This run uses the IHP SG13G2 PDK with a modified .lib file. The gates' delay, capacitance and power values were changed, so the results differ from those of the original IHP SG13G2. The other PDK files (.lef, .gds, wire RC) are unchanged.

`src/rtl/neuron_mac.sv`:
```
// Single-neuron MAC sequencer: streams weights from a negedge-sampled block ROM, accumulates
// x*w, adds the trailing bias word and saturates. Define NEURON_RELU_EN for ReLU output.
module neuron_mac #(
    parameter int unsigned N     = 8,
    parameter int unsigned Q     = 7,
    parameter int unsigned ACC_W = 2 * N + 9
) (
    input  logic         clk,
    input  logic         rst,
    input  logic         start,
    input  logic [7:0]   base_addr,
    input  logic [7:0]   count,
    input  logic [N-1:0] x_in,
    input  logic         x_valid,
    output logic         x_ready,
    output logic [7:0]   w_addr,
    input  logic [N-1:0] w_data,
    output logic [N-1:0] y_out,
    output logic         y_valid,
    input  logic         y_ready,
    output logic         busy
);

    typedef enum logic [1:0] {StIdle, StMac, StBias, StOut} state_e;

    state_e                   state_q, state_d;
    logic [7:0]               w_addr_q, w_addr_d;
    logic [7:0]               idx_q, idx_d;
    logic [7:0]               count_q, count_d;
    logic signed [ACC_W-1:0]  acc_q, acc_d;
    logic [N-1:0]             y_out_q, y_out_d;

    logic signed [2*N-1:0]    prod;
    logic signed [ACC_W-1:0]  prod_ext;
    logic signed [ACC_W-1:0]  bias_ext;
    logic signed [ACC_W-1:0]  acc_bias;
    logic signed [ACC_W-1:0]  acc_shr;
    logic [ACC_W-N:0]         shr_hi;
    logic [N-1:0]             sat;
    logic [N-1:0]             act;

    assign prod     = $signed(x_in) * $signed(w_data);
    assign prod_ext = {{(ACC_W - 2 * N){prod[2*N-1]}}, prod};
    // Bias is Q-format; align it to the 2Q-fraction accumulator.
    assign bias_ext = {{(ACC_W - N - Q){w_data[N-1]}}, w_data, {Q{1'b0}}};
    assign acc_bias = acc_q + bias_ext;
    assign acc_shr  = acc_bias >>> Q;
    assign shr_hi   = acc_shr[ACC_W-1:N-1];

    always_comb begin
        sat = acc_shr[N-1:0];
        // In range only if every bit from the sign of the N-bit result upward agrees.
        if (!((&shr_hi) || (~|shr_hi))) begin
            sat = acc_shr[ACC_W-1] ? {1'b1, {(N - 1){1'b0}}} : {1'b0, {(N - 1){1'b1}}};
        end
    end

`ifdef NEURON_RELU_EN
    assign act = sat[N-1] ? '0 : sat;
`else
    assign act = sat;
`endif

    always_comb begin
        state_d  = state_q;
        w_addr_d = w_addr_q;
        idx_d    = idx_q;
        count_d  = count_q;
        acc_d    = acc_q;
        y_out_d  = y_out_q;
        unique case (state_q)
            StIdle: begin
                if (start) begin
                    count_d  = count;
                    w_addr_d = base_addr;
                    acc_d    = '0;
                    idx_d    = '0;
                    state_d  = (count != 8'd0) ? StMac : StBias;
                end
            end
            StMac: begin
                if (x_valid) begin
                    acc_d    = acc_q + prod_ext;
                    w_addr_d = w_addr_q + 8'd1;
                    idx_d    = idx_q + 8'd1;
                    if (idx_q == count_q - 8'd1) begin
                        state_d = StBias;
                    end
                end
            end
            StBias: begin
                acc_d   = acc_bias;
                y_out_d = act;
                state_d = StOut;
            end
            StOut: begin
                if (y_ready) begin
                    state_d = StIdle;
                end
            end
            default: state_d = StIdle;
        endcase
    end

    always_ff @(posedge clk) begin
        if (rst) begin
            state_q  <= StIdle;
            w_addr_q <= '0;
            idx_q    <= '0;
            count_q  <= '0;
            acc_q    <= '0;
            y_out_q  <= '0;
        end else begin
            state_q  <= state_d;
            w_addr_q <= w_addr_d;
            idx_q    <= idx_d;
            count_q  <= count_d;
            acc_q    <= acc_d;
            y_out_q  <= y_out_d;
        end
    end

    assign x_ready = (state_q == StMac);
    assign y_valid = (state_q == StOut);
    assign busy    = (state_q != StIdle);
    assign w_addr  = w_addr_q;
    assign y_out   = y_out_q;

endmodule

```
`config.mk`:
```
export PLATFORM = ihp-sg13g2
export DESIGN_NAME = neuron_mac
export DESIGN_NICKNAME = d
export VERILOG_FILES = /design/src/rtl/neuron_mac.sv
export SDC_FILE = /design/constraint.sdc
export NUM_CORES = 1
export LEC_CHECK = 0
export BUFFER_PORTS_ARGS = -buffer_cell sg13g2_buf_2
export CORE_MARGIN = 24
export CORE_UTILIZATION = 40
export CTS_CLUSTER_SIZE = 6
export DETAILED_ROUTE_END_ITERATION = 7
export GPL_TIMING_DRIVEN = 0
export LIB_FILES = /design/modified/sg13g2_stdcell_typ_1p20V_25C.lib
export PLACE_DENSITY = 0.53
export SYNTH_ARGS = -nofsm -noshare
export SYNTH_HDL_FRONTEND = slang
export SYNTH_SLANG_ARGS = --single-unit
```
`constraint.sdc`:
```
create_clock -name clk -period 4.96 [get_ports clk]
set_input_delay 1.24 -clock clk [delete_from_list [all_inputs] [get_ports clk]]
set_output_delay 1.24 -clock clk [all_outputs]
set_load 0.005 [all_outputs]
```
`ihp-sg13g2_excerpts/config.mk`:
```
# Excerpt of ihp-sg13g2/config.mk
# The design's config.mk overrides what is set with ?=.
export DONT_USE_CELLS += \
sg13g2_lgcp_1 \
sg13g2_sighold \
sg13g2_slgcp_1 \
sg13g2_dfrbp_2
export CORE_MARGIN ?= 17.5
export PLACE_DENSITY ?= 0.65
export MIN_ROUTING_LAYER    ?= Metal2
export MAX_ROUTING_LAYER    ?= Metal5
```
`ihp-sg13g2_excerpts/tech.lef`:
```
# Excerpt of ihp-sg13g2/lef/sg13g2_tech.lef
LAYER Metal2
  TYPE ROUTING ;
  DIRECTION VERTICAL ;
  PITCH 0.48 ;
  WIDTH 0.20 ;
END Metal2
LAYER Metal3
  TYPE ROUTING ;
  DIRECTION HORIZONTAL ;
  PITCH 0.42 ;
  WIDTH 0.20 ;
END Metal3
LAYER Metal4
  TYPE ROUTING ;
  DIRECTION VERTICAL ;
  PITCH 0.48 ;
  WIDTH 0.20 ;
END Metal4
LAYER Metal5
  TYPE ROUTING ;
  DIRECTION HORIZONTAL ;
  PITCH 0.42 ;
  WIDTH 0.20 ;
END Metal5
# Excerpt of ihp-sg13g2/lef/sg13g2_stdcell.lef
SITE CoreSite
  CLASS CORE ;
  SIZE 0.48 BY 3.78 ;
END CoreSite
```
`ihp-sg13g2_excerpts/setRC.tcl`:
```
# Excerpt of ihp-sg13g2/setRC.tcl
# Resistance in kohm and capacitance in pF, per um of wire. Final timing uses extracted values instead.
set_layer_rc -layer Metal2 -resistance 2.53519E-03 -capacitance 1.69121E-04
set_layer_rc -layer Metal3 -resistance 1.54329E-03 -capacitance 1.82832E-04
set_layer_rc -layer Metal4 -resistance 6.31424E-04 -capacitance 1.66454E-04
set_layer_rc -layer Metal5 -resistance 6.84051E-04 -capacitance 8.57431E-05
set_wire_rc -signal -resistance 2.07259E-03 -capacitance 1.73072E-04
set_wire_rc -clock -resistance 2.48603E-03 -capacitance 1.44812E-04
```
`ihp-sg13g2_excerpts/modified/cells.lib`:
```
/* modified .lib (not the original values) */
/* Excerpt of the modified library that the flow read. Cells: for some kinds of gate, the type with
   the most total area after synthesis (run 1). It also covers part of the worst setup path after
   layout (run 1). Delay tables are given for some arcs of that path, cut to the rows and columns
   near its slews and loads. Where several tables fit an arc's edges, the slowest sets its delay;
   tables that set no delay on this path are left out. Further tables are examples, with their first
   few index points only. Other cells, attributes and tables are omitted. */
/* /design/modified/sg13g2_stdcell_typ_1p20V_25C.lib (modified) */
library (sg13g2_stdcell_typ_1p20V_25C) {
  delay_model : table_lookup;
  capacitive_load_unit (1,pf);
  leakage_power_unit : "1pW";
  time_unit : "1ns";
  voltage_unit : "1V";
  nom_voltage : 1.2;
  power_lut_template (POWER_7x7ds1) {
    variable_1 : input_transition_time;
    variable_2 : total_output_net_capacitance;
  }
  lu_table_template (TIMING_DELAY_7x7ds1) {
    variable_1 : input_net_transition;
    variable_2 : total_output_net_capacitance;
  }
  power_lut_template (passive_POWER_7x1ds1) {
    variable_1 : input_transition_time;
  }
  cell (sg13g2_a21oi_1) {
    area : 9.072;
    cell_leakage_power : 123.635;
    pin (Y) {
      direction : "output";
      function : "!((A1*A2)+B1)";
      max_capacitance : 0.3;
    }
    pin (A1) {
      direction : "input";
      capacitance : 0.0039181;
    }
    pin (A2) {
      direction : "input";
      capacitance : 0.00396434;
    }
    pin (B1) {
      direction : "input";
      capacitance : 0.00374178;
    }
  }
  cell (sg13g2_a221oi_1) {
    area : 14.5152;
    pin (Y) {
      direction : "output";
      function : "!((A1*A2)+(B1*B2)+C1)";
      max_capacitance : 0.3;
      timing () {
        related_pin : "A2";
        timing_sense : negative_unate;
        timing_type : combinational;
        when : "(A1 * B1 * !B2 * !C1)";
        cell_rise (TIMING_DELAY_7x7ds1) {
          index_1 ("0.0186, 0.0966");
          index_2 ("0.001, 0.0234");
          values ( \
            "0.157766, 0.423311", \
            "0.198021, 0.465238" \
          );
        }
      }
    }
    pin (A1) {
      direction : "input";
      capacitance : 0.00385652;
    }
    pin (A2) {
      direction : "input";
      capacitance : 0.00390321;
    }
    pin (B1) {
      direction : "input";
      capacitance : 0.00380189;
    }
    pin (B2) {
      direction : "input";
      capacitance : 0.00392677;
    }
    pin (C1) {
      direction : "input";
      capacitance : 0.00371267;
    }
  }
  cell (sg13g2_and2_1) {
    area : 9.072;
    cell_leakage_power : 93.5748;
    pin (X) {
      direction : "output";
      function : "(A*B)";
      max_capacitance : 0.3;
      timing () {
        related_pin : "A";
        timing_sense : positive_unate;
        timing_type : combinational;
        cell_rise (TIMING_DELAY_7x7ds1) {
          index_1 ("0.0186, 0.0966, 0.174");
          index_2 ("0.001, 0.0234");
          values ( \
            "0.0563529, 0.11482", \
            "0.0837141, 0.143008", \
            "0.101669, 0.161666" \
          );
        }
      }
    }
    pin (A) {
      direction : "input";
      capacitance : 0.00266969;
    }
    pin (B) {
      direction : "input";
      capacitance : 0.00266293;
    }
  }
  cell (sg13g2_buf_1) {
    area : 7.2576;
    cell_leakage_power : 88.2536;
    pin (X) {
      direction : "output";
      function : "A";
      max_capacitance : 0.3;
      timing () {
        related_pin : "A";
        timing_sense : positive_unate;
        timing_type : combinational;
        cell_rise (TIMING_DELAY_7x7ds1) {
          index_1 ("0.0966, 0.174");
          index_2 ("0.001, 0.0234, 0.039");
          values ( \
            "0.0788256, 0.141767, 0.183231", \
            "0.0985986, 0.16224, 0.203626" \
          );
        }
      }
    }
    pin (A) {
      direction : "input";
      capacitance : 0.00237656;
    }
  }
  cell (sg13g2_dfrbpq_1) {
    area : 48.9888;
    cell_leakage_power : 311.415;
    pin (Q) {
      direction : "output";
      function : "IQ";
      max_capacitance : 0.3;
      timing () {
        related_pin : "CLK";
        timing_sense : non_unate;
        timing_type : rising_edge;
        cell_rise (TIMING_DELAY_7x7ds1) {
          index_1 ("0.0186, 0.0966");
          index_2 ("0.001, 0.0234");
          values ( \
            "0.159438, 0.225987", \
            "0.197761, 0.264896" \
          );
        }
      }
    }
    pin (CLK) {
      direction : "input";
      capacitance : 0.0034621;
      internal_power () {
        rise_power (passive_POWER_7x1ds1) {
          index_1 ("0.0186, 0.0966");
          values ( \
            "0.0100526, 0.00970106" \
          );
        }
      }
    }
    pin (D) {
      direction : "input";
      capacitance : 0.00177452;
    }
    pin (RESET_B) {
      direction : "input";
      capacitance : 0.00635832;
    }
    ff (IQ,IQN) {
      clear : "RESET_B'";
      clocked_on : "CLK";
      next_state : "D";
    }
  }
  cell (sg13g2_inv_1) {
    area : 5.4432;
    cell_leakage_power : 42.8422;
    pin (Y) {
      direction : "output";
      function : "!(A)";
      max_capacitance : 0.3;
      timing () {
        related_pin : "A";
        timing_sense : negative_unate;
        timing_type : combinational;
        cell_rise (TIMING_DELAY_7x7ds1) {
          index_1 ("0.0186, 0.0966");
          index_2 ("0.001, 0.0234");
          values ( \
            "0.0248833, 0.102725", \
            "0.0481984, 0.154129" \
          );
        }
      }
    }
    pin (A) {
      direction : "input";
      capacitance : 0.00301082;
    }
  }
  cell (sg13g2_mux2_1) {
    area : 18.144;
    cell_leakage_power : 184.754;
    pin (X) {
      direction : "output";
      function : "(!S*A0)+(S*A1)";
      max_capacitance : 0.3;
      timing () {
        related_pin : "A0";
        timing_sense : positive_unate;
        timing_type : combinational;
        cell_rise (TIMING_DELAY_7x7ds1) {
          index_1 ("0.0186, 0.0966, 0.174");
          index_2 ("0.001, 0.0234");
          values ( \
            "0.0653205, 0.123709", \
            "0.0946831, 0.153347", \
            "0.114664, 0.174066" \
          );
        }
      }
    }
    pin (A0) {
      direction : "input";
      capacitance : 0.00269713;
    }
    pin (A1) {
      direction : "input";
      capacitance : 0.00279807;
    }
    pin (S) {
      direction : "input";
      capacitance : 0.0048988;
    }
  }
  cell (sg13g2_nand2_1) {
    area : 7.2576;
    cell_leakage_power : 68.2463;
    pin (Y) {
      direction : "output";
      function : "!(A*B)";
      max_capacitance : 0.3;
    }
    pin (A) {
      direction : "input";
      capacitance : 0.00291479;
    }
    pin (B) {
      direction : "input";
      capacitance : 0.0030079;
    }
  }
  cell (sg13g2_nand4_1) {
    area : 10.8864;
    pin (Y) {
      direction : "output";
      function : "!(A*B*C*D)";
      max_capacitance : 0.3;
      timing () {
        related_pin : "A";
        timing_sense : negative_unate;
        timing_type : combinational;
        cell_rise (TIMING_DELAY_7x7ds1) {
          index_1 ("0.0186, 0.0966, 0.174");
          index_2 ("0.001, 0.0234, 0.039");
          values ( \
            "0.0223486, 0.074417, 0.109871", \
            "0.0430707, 0.109878, 0.146403", \
            "0.0533587, 0.138157, 0.178755" \
          );
        }
      }
    }
    pin (A) {
      direction : "input";
      capacitance : 0.00289974;
    }
    pin (B) {
      direction : "input";
      capacitance : 0.00304044;
    }
    pin (C) {
      direction : "input";
      capacitance : 0.00305936;
    }
    pin (D) {
      direction : "input";
      capacitance : 0.00302933;
    }
  }
  cell (sg13g2_nor2_1) {
    area : 7.2576;
    cell_leakage_power : 53.071;
    pin (Y) {
      direction : "output";
      function : "!(A+B)";
      max_capacitance : 0.3;
    }
    pin (A) {
      direction : "input";
      capacitance : 0.00361841;
    }
    pin (B) {
      direction : "input";
      capacitance : 0.00347368;
    }
  }
  cell (sg13g2_nor4_1) {
    area : 10.8864;
    pin (Y) {
      direction : "output";
      function : "!(A+B+C+D)";
      max_capacitance : 0.3;
      timing () {
        related_pin : "B";
        timing_sense : negative_unate;
        timing_type : combinational;
        cell_fall (TIMING_DELAY_7x7ds1) {
          index_1 ("0.0186, 0.0966, 0.174");
          index_2 ("0.001, 0.0234");
          values ( \
            "0.027191, 0.0749911", \
            "0.0565764, 0.117694", \
            "0.0741583, 0.150952" \
          );
        }
      }
    }
    pin (A) {
      direction : "input";
      capacitance : 0.00355423;
    }
    pin (B) {
      direction : "input";
      capacitance : 0.00357357;
    }
    pin (C) {
      direction : "input";
      capacitance : 0.00353707;
    }
    pin (D) {
      direction : "input";
      capacitance : 0.00337078;
    }
  }
  cell (sg13g2_o21ai_1) {
    area : 9.072;
    cell_leakage_power : 153.234;
    pin (Y) {
      direction : "output";
      function : "!((A1+A2)*B1)";
      max_capacitance : 0.3;
      timing () {
        related_pin : "A1";
        timing_sense : negative_unate;
        timing_type : combinational;
        cell_fall (TIMING_DELAY_7x7ds1) {
          index_1 ("0.174, 0.3294");
          index_2 ("0.001, 0.0234");
          values ( \
            "0.0925826, 0.212487", \
            "0.114814, 0.262185" \
          );
        }
      }
      internal_power () {
        related_pin : "B1";
        rise_power (POWER_7x7ds1) {
          index_1 ("0.0186, 0.0966, 0.174");
          index_2 ("0.001, 0.0234, 0.039");
          values ( \
            "0.00182971, 0.00238457, 0.00237633", \
            "0.00166401, 0.00212956, 0.00217166", \
            "0.00182421, 0.00197327, 0.00212059" \
          );
        }
      }
    }
    pin (A1) {
      direction : "input";
      capacitance : 0.00377614;
    }
    pin (A2) {
      direction : "input";
      capacitance : 0.00374147;
    }
    pin (B1) {
      direction : "input";
      capacitance : 0.00359479;
    }
  }
  cell (sg13g2_or2_1) {
    area : 9.072;
    cell_leakage_power : 67.788;
    pin (X) {
      direction : "output";
      function : "(A+B)";
      max_capacitance : 0.3;
    }
    pin (A) {
      direction : "input";
      capacitance : 0.00353031;
    }
    pin (B) {
      direction : "input";
      capacitance : 0.00328488;
    }
  }
  cell (sg13g2_or3_1) {
    area : 12.7008;
    pin (X) {
      direction : "output";
      function : "(A+B+C)";
      max_capacitance : 0.3;
      timing () {
        related_pin : "C";
        timing_sense : positive_unate;
        timing_type : combinational;
        cell_fall (TIMING_DELAY_7x7ds1) {
          index_1 ("0.0966, 0.174, 0.3294");
          index_2 ("0.001, 0.0234, 0.039");
          values ( \
            "0.210544, 0.322847, 0.379624", \
            "0.244904, 0.359154, 0.416634", \
            "0.297085, 0.414606, 0.472188" \
          );
        }
      }
    }
    pin (A) {
      direction : "input";
      capacitance : 0.00370975;
    }
    pin (B) {
      direction : "input";
      capacitance : 0.00361451;
    }
    pin (C) {
      direction : "input";
      capacitance : 0.0034364;
    }
  }
  cell (sg13g2_tiehi) {
    area : 7.2576;
    cell_leakage_power : 60.3887;
    pin (L_HI) {
      direction : "output";
      function : "1";
    }
  }
  cell (sg13g2_xnor2_1) {
    area : 14.5152;
    cell_leakage_power : 138.285;
    pin (Y) {
      direction : "output";
      function : "!(A^B)";
      max_capacitance : 0.3;
      timing () {
        related_pin : "A";
        timing_sense : positive_unate;
        timing_type : combinational;
        when : "B";
        cell_fall (TIMING_DELAY_7x7ds1) {
          index_1 ("0.0966, 0.174, 0.3294");
          index_2 ("0.001, 0.0234, 0.039");
          values ( \
            "0.0939259, 0.179251, 0.235946", \
            "0.114553, 0.200299, 0.256932", \
            "0.144178, 0.230879, 0.287592" \
          );
        }
      }
      internal_power () {
        related_pin : "B";
        rise_power (POWER_7x7ds1) {
          index_1 ("0.0186, 0.0966");
          index_2 ("0.001, 0.0234, 0.039");
          values ( \
            "0.00827285, 0.00823846, 0.00805078", \
            "0.00792217, 0.00808612, 0.00804628" \
          );
        }
      }
    }
    pin (A) {
      direction : "input";
      capacitance : 0.00601532;
    }
    pin (B) {
      direction : "input";
      capacitance : 0.00544449;
    }
  }
}
```
# results with the modified .lib
======== Yosys cells after proc, flatten, opt, wreduce, memory -nomap -nowiden ========
Index checks and enable logic that the tools add are counted.
word-level totals
  register bits after elaboration ......... 59
  input bits .............................. 37
  logic and storage cells ................. 50
  output and inout bits ................... 19
operators by class
  equal/unequal tests ..................... 8
  muxes and demuxes ....................... 17
  multipliers ............................. 1
  add/sub/neg operators ................... 5
  reductions and logical operators ........ 13
operators by type and width
  operator                                                                number
  25-bit case mux with 3 select lines                                     1
  25-bit two-way mux                                                      2
  8-bit two-way mux                                                       6
  8-bit case mux with 2 select lines                                      2
  25-bit by 15-bit adder with 25-bit output                               1
  25-bit by 16-bit adder with 25-bit output                               1
  8-bit by 1-bit adder with 8-bit output (second input constant)          2
  8-bit by 8-bit multiplier with 16-bit output                            1
  11-bit AND reduction                                                    1
  11-bit OR reduction                                                     1
  2-bit two-way mux                                                       5
  8-bit equality test                                                     1
  2-bit case mux with 4 select lines                                      1
  8-bit nonzero test                                                      1
  8-bit by 1-bit subtractor with 8-bit output (second input constant)     1
  3-bit AND reduction                                                     2
  2-bit equality test (second input constant)                             2
  2-bit by 1-bit != test with 1-bit output (second input constant)        2
  2-bit != test (second input constant)                                   2
  4-bit AND reduction                                                     1
  2-bit nonzero test                                                      2
  3-bit nonzero test                                                      1
  2-bit by 1-bit equality test with 1-bit output (second input constant)  1
  2-bit zero test                                                         1
  3 further kinds                                                         3

======== Longest topological paths before layout ========
Gate-level depths: netlist (run 1).
  depth in word-level cells ............... 5
  depth in mapped cells ................... 26
  depth with buffers taken out ............ 19

======== Worst setup path before layout (run 1) ========
Ideal clock, no wire load.
  path type ............................... input port to flip-flop
  start point ............................. in x_in[4]
  end point ............................... reg acc_q[24]
  setup slack ............................. 436 ps
  stages on the path ...................... 21
  library setup time ...................... 154 ps
  buffers on the path ..................... 2
  arrival ................................. 4,370 ps
  required time ........................... 4,806 ps
  path through ............................ buf_8 nand2_1 xor2_1 xor2_1 mux2_1 a221oi_1 mux2_1 or3_1 xnor2_1 buf_4 or2_1 a221oi_1 nand4_1 nand4_1 nand3_1 a221oi_1 nor2_1 a221oi_1 o21ai_1 a21o_1 a221oi_1
on the way
  longest elaborated chain between the ends .. 4
RTL lines
  element                                       RTL line  source
  start: declaration                            13        input logic [N-1:0] x_in,
  8-bit by 8-bit multiplier with 16-bit output  42        assign prod = $signed(x_in) * $signed(w_data);
  25-bit by 16-bit adder with 25-bit output     83        acc_d = acc_q + prod_ext;
  25-bit two-way mux                            82        if (x_valid) begin
  25-bit case mux with 3 select lines           71        unique case (state_q)
  end signal: assignment                        111       acc_q <= '0;
  end signal: assignment                        118       acc_q <= acc_d;
  end: declaration                              30        logic signed [ACC_W-1:0] acc_q, acc_d;
Every way passes these cells. The select of a mux whose other input is x is not followed.
A chain may end at the register's enable or synchronous reset.

======== Worst setup path after layout (run 1) ========
Same ends and word-level chain as after synthesis.

======== The excerpt's cells in the synthesized netlist (run 1) ========
instances and area
  cell type                      number  area (µm²)
  dfrbpq_1                       59      2,890.3
  xnor2_1                        166     2,409.5
  o21ai_1                        167     1,515.0
  nand2_1                        178     1,291.9
  a21oi_1                        141     1,279.2
  nor2_1                         170     1,233.8
  buf_1                          120     870.9
  mux2_1                         24      435.5
  and2_1                         44      399.2
  a221oi_1                       24      348.4
  inv_1                          48      261.3
  or2_1                          21      190.5
  or3_1                          15      190.5
  nor4_1                         17      185.1
  nand4_1                        14      152.4
  tiehi                          1       7.3
  types not in the excerpt (20)  384     4,444.8
  all cells                      1,593   18,105.4

======== Worst setup path after layout (run 1), arc by arc ========
With extracted wires. A load is pins plus wire; the timer also models wire resistance, so a delay can differ from the table's value at that load.
start of the path
  path type ............................... input port to flip-flop
  arrival at the input port ............... 1.2400 ns
arc by arc
  cell type       pins     edges         input wire delay (ns)  input slew (ns)  output load (pF)  cell delay (ns)
  buf_8           A -> X   fall -> fall  0.0001                 0.0003           0.0221            0.0585
  buf_8           A -> X   fall -> fall  0.0003                 0.0217           0.0581            0.0799
  nand2_1         B -> Y   fall -> rise  0.0011                 0.0342           0.0073            0.0415
  xor2_1          A -> X   rise -> rise  0.0001                 0.0362           0.0219            0.1800
  xnor2_1         A -> Y   rise -> rise  0.0005                 0.1784           0.0171            0.1811
  buf_1           A -> X   rise -> rise  0.0001                 0.1540           0.0093            0.1170
  xnor2_1         A -> Y   rise -> rise  0.0001                 0.0476           0.0144            0.1275
  nor4_1          B -> Y   rise -> fall  0.0002                 0.1346           0.0052            0.0782
  or4_1           B -> X   fall -> fall  0.0000                 0.0681           0.0154            0.3782
  or3_1           C -> X   fall -> fall  0.0004                 0.1230           0.0149            0.2921
  xnor2_1         A -> Y   fall -> fall  0.0002                 0.1055           0.0063            0.1164
  buf_4           A -> X   fall -> fall  0.0000                 0.0541           0.0177            0.0865
  [2 not listed]  --       --            --                     --               --                --
  a221oi_1        B2 -> Y  fall -> rise  0.0001                 0.0630           0.0099            0.2709
  nand4_1         D -> Y   rise -> fall  0.0001                 0.2485           0.0054            0.1450
  nand4_1         A -> Y   fall -> rise  0.0001                 0.0875           0.0051            0.0524
  buf_4           A -> X   rise -> rise  0.0000                 0.0400           0.0258            0.0972
  nand3_1         A -> Y   rise -> fall  0.0011                 0.0398           0.0113            0.0943
  a221oi_1        A2 -> Y  fall -> rise  0.0002                 0.0941           0.0034            0.2249
  buf_2           A -> X   rise -> rise  0.0000                 0.1521           0.0264            0.1429
  nor2_2          B -> Y   rise -> fall  0.0013                 0.0632           0.0115            0.0442
  a221oi_1        A1 -> Y  fall -> rise  0.0001                 0.0412           0.0068            0.2226
  o21ai_1         A1 -> Y  rise -> fall  0.0001                 0.2012           0.0039            0.1126
  a21o_1          B1 -> X  fall -> fall  0.0000                 0.0647           0.0062            0.1652
  a221oi_1        B2 -> Y  fall -> rise  0.0001                 0.0477           0.0032            0.1837
at the end point
  arrival ................................. 4.9879 ns
  required time ........................... 5.0861 ns
  setup slack ............................. 0.0982 ns

# results with the modified .lib
==> results of run 1 <==
-- power groups by stage --
stage	sequential [mW]	clock, mW	combinational, mW
after floorplan	0.700	0	1.97
after detailed placement	0.709	0	2.54
final	0.702	0.718	2.73
after CTS	0.703	0.728	2.64
after global routing	0.708	0.748	3.00
after global placement	0.709	0	2.47
-- routing by layer --
metal | up-vias | track usage, %
Metal2 | 4996 | 20.7
Metal4 | 7 | 0.113
Metal3 | 332 | 15.8
Metal1 | 5882 | -
Metal5 | - | 0
-- through the flow --
stage / total power, mW / cell area (um^2) / hold slack, ps / std cells / worst slack [ps]
finish: 4.15 / 21200 / 339 / 1860 / 98.2
global route: 4.46 / 21200 / 356 / 1860 / -117
CTS: 4.07 / 20700 / 346 / 1825 / 7.70
detailed placement: 3.25 / 19500 / 336 / 1777 / -1180
global placement: 3.18 / 18900 / 333 / 1693 / -501
floorplan: 2.67 / 18500 / 307 / 1651 / 436
-- layout make-up --
cell class                 instances  area, um^2  share of cell area, %
inverter                          51         288                   1.36
clock buffer                      22         822                   3.88
timing repair buffer             187        1710                   8.09
buffer                           178        1710                   8.06
sequential                        59        2890                   13.6
multi-input combinational       1304       13300                   63.0
tie                               59         428                   2.02
-- logic make-up after synthesis --
| family | count (synthesis) | share of synthesized area, % |
|---|---|---|
| simple gates | 633 | 29.7 |
| compound gates | 428 | 23.5 |
| buf+inv | 229 | 10.9 |
| xor+xnor | 219 | 17.6 |
| flops | 59 | 16.0 |
| mux | 24 | 2.41 |
| other cells | 1 | 0.0401 |
-- cell usage after synthesis (28+ instances only) --
cell type / number
and2_1: 44
nand3_1: 36
nor2b_1: 28
a21oi_1: 141
nand2b_1: 34
nor2_1: 170
inv_1: 48
dfrbpq_1: 59
nand2_1: 178
xnor2_1: 166
a22oi_1: 61
buf_1: 120
nor3_1: 37
o21ai_1: 167
xor2_1: 53
a21o_1: 31
-- sequential cells by signal, indices dropped and copies added (netlist names) --
register	count
acc_q	25
idx_q	8
count_q	8
y_out	8
state_q	2
w_addr	8
-- worst paths after layout --
check / start / end / slack, ps / cells after the start
worst max-delay path: x_in[4] / acc_q[24] / 100 / 26
worst min-delay path: count_q[3] / count_q[3] / 340 / 2
worst max register to register: acc_q[9] / acc_q[24] / 990 / 25
worst min register to register: count_q[3] / count_q[3] / 340 / 2
-- worst register-to-register path: stages (launching register included) --
cell	delay (ps)
dfrbpq_1	170
buf_1	120
buf_1	230
inv_1	180
a21oi_1	140
nor2_1	50
xnor2_1	100
xnor2_1	200
xnor2_1	120
xnor2_1	130
a221oi_1	130
buf_1	130
a221oi_1	250
or3_1	240
a221oi_1	130
buf_2	140
nand4_1	50
buf_4	100
nand3_1	100
a221oi_1	230
buf_2	140
nor2_2	50
a221oi_1	220
o21ai_1	110
a21o_1	170
a221oi_1	180
-- timing repair --
action	4_1_cts	5_1_grt
gates resized for setup	23	57
hold buffers	0	0
setup endpoints to repair	13	12
setup buffers	26	36
pin swaps	17	42
cloned	0	0
==> out/qor.csv, run 1 <==
metric;value;unit
wire_per_inst;25.6;um
netlist_area;18100;um^2
post-route-min-period;4860;ps
critPathBufInv;7;
highest_layer;Metal5;
die-width;261;um
viasPerCell;6.03;
nets;1894;
num_rows;55;
drc;0;
tap_cells;0;
diodes;0;
yosys-top-cells-area;dfrbpq_1, xnor2_1, o21ai_1;
grt_pass1_wl;72.6;mm
violations;fanout limit;
p_clk_share;17.3;%
crit_required;5090;ps
synth_cell_types;36;
max_cap_viol_count;0;
first_pass_iters;4;
via_count;11200;
insertion_delay;280;ps
ios;56;
path_class;in -> reg;
n_fill_cell;2876;
clock_skew;5.38;ps
crit_arrival;4990;ps
final_core_util;47.9;%
critPathMaxFanout;8;
grt_pass1_vias;11100;
synth_top_flop_cell;dfrbpq_1;
power.density;196;nW/um^2
post-synth-top-area-cell;dfrbpq_1;
setup_viol;0;
grt_max_degree;17;
grt_remaining_overflow;0;
p_sw;1.81;mW
place_hpwl;39.2;mm
cts_sinks;59;
crit_path_end_kind;register;
slew_viol_final;0;
finalHoldViolations;0;
coreArea;44200;um^2
p_int;2.33;mW
cts_tree;done;
finalCritPeriodShare;98.0;%
path_clk_slew;30;ps
drive_gt1_share;10.9;%
path_delay_family;simple AND/OR/NAND/NOR gates;
sequentialPowerShare;16.9;%
numCtsBuffers;17;
setup_tns;0;ps
clk_path_buf_depth;2;
tightest_slew;458;ps
die_height;261;um
p_sw_share;43.7;%
drt_iter0_markers;620;
synth_seq_cells;59;
htree_levels;4;
metal4_length;1.74;mm
p_comb_share;65.7;%
rsz0062_at_grt;yes;
slew_headroom;81.7;%
dieArea;68000;um^2
slowest_stage;or4_1;
final_cell_mix;buf_1, nand2_1, nor2_1;
p_leak;1510;nW
ys.warnings.count;1;
max_freq;0.206;GHz
cp_common_cell;a221oi_1;
metal3_length;22.3;mm
postRouteAntennaNets;0;
slowest_delay;380;ps
cts_root_buf;buf_8;
synth-seq-area-share;16.0;%
syn_inst;1593;
initial_utilization;41.0;%
area_growth;17.1;%
outcome;finished with violations;
wirelength_metal2;23.5;mm
layout_commonest_cell;buf_1;
irDropWorstVdd;7.97;mV
avgSynthCellArea;11.4;um^2
cp-start-kind;primary input;
yosysTopAreaCellShare;16.0;%
hp-class;reg -> reg;
grt_antenna_before_repair;0;
port_buffers;42;
routed_wirelength;47.6;mm
grt_usage;9.03;%
drv_fanout;1;
routabilityCongestion;0.519;
Power figures use the tool's default switching activity.
==> inputs of run 2 (changes only) <==
==> constraint.sdc (replaced) <==
create_clock -name clk -period 4.96 [get_ports clk]
set_input_delay 0.496 -clock clk [delete_from_list [all_inputs] [get_ports clk]]
set_output_delay 0.496 -clock clk [all_outputs]
set_load 0.005 [all_outputs]
# results with the modified .lib
==> run 2 against run 1 <==
The run still ends with fanout limit unresolved. Core utilization is 1.8 points lower. Cell count is 3.0% lower. Clock-buffer cell count stayed put. Wire length down 2.1%. Clock skew about the same.
==> out/qor.csv, run 2 (synthesis gave the netlist of run 1 again) <==
metric;value;unit
outcome;finished with violations;
violations;fanout limit;
wire_per_inst;25.9;um
regMostFlops;acc_q;
setup_tns;0;ps
area_growth;12.6;%
cp-start-kind;primary input;
diodes;0;
slew_headroom;82.1;%
final_core_util;46.1;%
power.density;195;nW/um^2
crit_required;5080;ps
htree_levels;4;
num_rows;55;
slew_viol_final;0;
final_cell_mix;buf_1, nand2_1, nor2_1;
crit_arrival;4700;ps
metal4_length;1.46;mm
drive_gt1_share;7.93;%
finalNonFillerCells;1804;
clk_path_buf_depth;2;
whs;339;ps
ios;56;
path_clk_slew;30;ps
drc;0;
via_count;10900;
die_height;261;um
viasPerCell;6.06;
metal3_length;22.3;mm
insertion_delay;280;ps
finalCritPeriodShare;92.4;%
port_buffers;42;
grt_remaining_overflow;0;
grt_usage;8.96;%
routed_wirelength;46.6;mm
grt_pass1_wl;72.0;mm
worst_slack;378;ps
first_pass_iters;4;
routabilityCongestion;0.519;
grt_max_degree;17;
die-width;261;um
drt_iter0_markers;615;
postCtsHoldBufs;0;
dp.cells;1777;
drv_fanout;1;
total_power;3.98;mW
finalHoldViolations;0;
layout_commonest_cell;buf_1;
p_leak;1560;nW
hp-class;reg -> reg;
coreArea;44200;um^2
initial_utilization;41.0;%
critPathMaxFanout;8;
cts_tree;done;
numCtsBuffers;17;
postRouteAntennaNets;0;
clock_skew;5.32;ps
max_cap_viol_count;0;
post_dp_cell_area;19500;um^2
post-route-min-period;4580;ps
post-place-ws;-435;ps
crit_path_end_kind;register;
setup_viol;0;
cts_root_buf;buf_8;
dieArea;68000;um^2
grt_antenna_before_repair;0;
irDropWorstVdd;7.96;mV
n_fill_cell;2906;
nets;1838;
tap_cells;0;
rsz0062_at_grt;no;
max_freq;0.218;GHz
path_class;in -> reg;
grt_pass1_vias;11000;
largest_register_ffs;25;
final_cell_area;20400;um^2
place_hpwl;39.2;mm
wirelength_metal2;22.8;mm
cts_sinks;59;
tightest_slew;448;ps
[run 2: cell count changes in the layout (fill, tap and decap cells not counted), moves of 2 or more]
cell / change
a21oi_1: +7
nand2_1: +3
nor2_1: +2
buf_8: -13
nand2_2: -3
nor4_2: -3
buf_2: -23
nor4_1: +3
a21oi_2: -7
buf_4: -6
buf_1: -14
nor2_2: -2
[run 2: worst max-delay path: stages]
cell,delay [ps]
buf_2,60
buf_4,80
buf_1,190
buf_4,150
buf_1,170
buf_4,160
buf_2,170
nand2_1,120
nor2_1,100
a221oi_1,140
or4_1,370
or3_1,270
xnor2_1,100
buf_4,80
buf_1,120
or2_1,220
a221oi_1,270
nand4_1,140
nand4_1,120
nand3_1,120
a221oi_1,210
buf_2,140
nor2_1,60
a221oi_1,220
o21ai_1,100
a21o_1,160
a221oi_1,170
[run 2: power breakdown]
group          internal (mW)  total, mW  switching, mW
Sequential             0.679      0.702         0.0230
Combinational           1.04       2.56           1.52
Clock                  0.507      0.718          0.209
Total                   2.22       3.98           1.76
[run 2: path summary, 6_finish.rpt]
path	from	end	slack, ps	cells past startpoint
setup / recovery	w_data[5]	acc_q[24]	380	27
hold / removal	count_q[3]	count_q[3]	340	2
setup reg to reg	acc_q[9]	acc_q[20]	960	24
hold reg to reg	count_q[3]	count_q[3]	340	2
[run 2: cell type report]
type                            count  area, um^2  area share [%]
Timing Repair Buffer              131        1030            5.07
Inverter                           51         283            1.39
Clock buffer                       22         822            4.03
Sequential cell                    59        2890            14.2
Buffer                            178        1690            8.26
Tie cell                           59         428            2.10
Multi-Input combinational cell   1304       13300            65.0
[run 2: repair_timing]
action	CTS	global route
resized for setup	0	2
gates cloned	0	0
endpoints found under the setup margin	1	9
setup buffers	2	3
pin swaps	1	1
hold endpoints to repair	0	0
[run 2: metal layers]
layer / part of all wire (%) / up-vias / track usage [%]
Metal5: 0.13 / - / 0
Metal4: 3.1 / 7 / 0.113
Metal3: 48 / 256 / 15.7
Metal1: - / 5771 / -
Metal2: 49 / 4905 / 20.4
==> inputs of run 3 (changes only) <==
--- a/config.mk
+++ b/config.mk
@@ -6,13 +6,15 @@
 export NUM_CORES = 1
 export LEC_CHECK = 0
 export BUFFER_PORTS_ARGS = -buffer_cell sg13g2_buf_2
+export CELL_PAD_IN_SITES_DETAIL_PLACEMENT = 1
+export CELL_PAD_IN_SITES_GLOBAL_PLACEMENT = 2
 export CORE_MARGIN = 24
-export CORE_UTILIZATION = 40
+export CORE_UTILIZATION = 39
 export CTS_CLUSTER_SIZE = 6
 export DETAILED_ROUTE_END_ITERATION = 7
 export GPL_TIMING_DRIVEN = 0
 export LIB_FILES = /design/modified/sg13g2_stdcell_typ_1p20V_25C.lib
-export PLACE_DENSITY = 0.53
+export PLACE_DENSITY = 0.81
 export SYNTH_ARGS = -nofsm -noshare
 export SYNTH_HDL_FRONTEND = slang
 export SYNTH_SLANG_ARGS = --single-unit
# results with the modified .lib
==> run 3 against run 2 <==
Critical path depth up 1. Critical path type unchanged. Register-to-register slack worse by 50 ps. Hold slack better by 5.0 ps. The flow still finishes with violations (fanout limit). Flip-flop and latch count unchanged. Clock skew about the same. Wire length up 8.2%. Combinational power about the same. Non-clock buffer count down 1. Largest cell class unchanged.
==> out/qor.csv, run 3 (synthesis gave the netlist of run 1 again) <==
metric;value;unit
path_delay_family;simple AND/OR/NAND/NOR gates;
post-place-ws;-547;ps
reg2reg_to;acc_q[21];
whs;344;ps
ios;56;
final_cell_mix;buf_1, nand2_1, nor2_1;
critPathBufInv;11;
numCtsBuffers;17;
path_class;in -> reg;
crit_path_start;w_data[5];
grt_usage;9.59;%
wirelength_metal2;25.8;mm
via_count;11000;
grt_max_degree;17;
crit_arrival;4690;ps
rsz0062_at_grt;no;
nets;1837;
setup_tns;0;ps
first_pass_iters;4;
clk_path_buf_depth;2;
max_freq;0.219;GHz
htree_levels;4;
tightest_slew;473;ps
cts_root_buf;buf_8;
place_hpwl;42.5;mm
min_from;count_q[7];
slowest_stage;or4_1;
r2r.worst_path.cells;24;
crit_path_end_kind;register;
port_buffers;42;
metal4_length;1.06;mm
irDropWorstVdd;6.10;mV
diodes;0;
setup_viol;0;
regMostFlops;acc_q;
routabilityCongestion;0.526;
cts_sinks;59;
wire_per_inst;28.0;um
postCtsHoldBufs;0;
area_growth;12.6;%
final_cell_area;20400;um^2
r2r-start;acc_q[9];
drc;0;
largest_register_ffs;25;
critPathMaxFanout;8;
postRouteAntennaNets;0;
insertion_delay;280;ps
grt_pass1_vias;11500;
tap_cells;0;
dieArea;69400;um^2
crit_required;5080;ps
post_dp_cell_area;19500;um^2
path_clk_slew;30;ps
layout_commonest_cell;buf_1;
holdPathStages;2;
hold_path_end;count_q[7];
slowest_delay;360;ps
grt_remaining_overflow;0;
grt_pass1_wl;78.1;mm
routed_wirelength;50.5;mm
post-route-min-period;4560;ps
slew_viol_final;0;
drv_fanout;1;
finalHoldViolations;0;
drive_gt1_share;8.10;%
worst_slack;396;ps
metal3_length;23.6;mm
grt_antenna_before_repair;0;
outcome;finished with violations;
die_height;263;um
viasPerCell;6.10;
max_cap_viol_count;0;
regToRegSetupSlack;910;ps
coreArea;45500;um^2
cts_tree;done;
die-width;263;um
initial_utilization;39.8;%
p_leak;1470;nW
slew_headroom;81.1;%
num_rows;56;
cp-start-kind;primary input;
hp-class;reg -> reg;
finalCritPeriodShare;92.0;%
drt_iter0_markers;514;
violations;fanout limit;
clock_skew;4.99;ps
power.density;197;nW/um^2
run 3: changes by cell type in the layout (fill, tap and decap cells not counted), sizes merged:
cell  delta
buf      -1
run 3: final cells by class:
| class | count | area (um^2) |
|---|---|---|
| fillers | 3565 | 25100 |
| multi-input cells | 1304 | 13300 |
| flip-flops and latches | 59 | 2890 |
| plain buffers | 178 | 1690 |
| repair buffers | 130 | 1030 |
| clock buffers | 22 | 822 |
| tie cells | 59 | 428 |
| inverters | 51 | 283 |
run 3: how the worst max path moves through the flow:
stage	endpoint	slack (ps)	cells after the start
floorplan	acc_q[24]	1180	21
global placement	acc_q[24]	130	21
detailed placement	acc_q[24]	-550	28
CTS	acc_q[20]	10	26
global route	acc_q[24]	30	30
finish	acc_q[24]	400	28
run 3: routing by layer:
layer   vias to the layer above  share of wire (%)  track usage [%]
Metal4                        5                2.1           0.0562
Metal2                     5052                 51             22.8
Metal5                        -              0.046                0
Metal3                      182                 47             16.1
Metal1                     5756                  -                -
run 3: report_power, final:
part	switching, mW	total [mW]	internal (mW)
logic	1.56	2.59	1.03
registers	0.0238	0.703	0.679
clock network	0.210	0.719	0.507
total	1.79	4.01	2.22
run 3: timing repair:
item / in CTS / in global routing
setup endpoints to repair: 3 / 10
pin swaps: 2 / 2
setup buffers: 1 / 3
gates resized for setup: 0 / 4
run 3: tightest hold or removal path, cell delays in order (launching register included):
cell,delay [ps]
dfrbpq_1,190
nand2_1,40
a21oi_1,80
run 3: stage by stage:
step / total power [mW] / util (%) / instances
finish: 4.01 / 44.8 / 1803
global placement: 3.20 / 41.5 / 1693
CTS: 4.03 / 44.7 / 1800
floorplan: 2.67 / - / 1651
detailed placement: 3.29 / 42.9 / 1777
global route: 4.35 / 44.8 / 1803
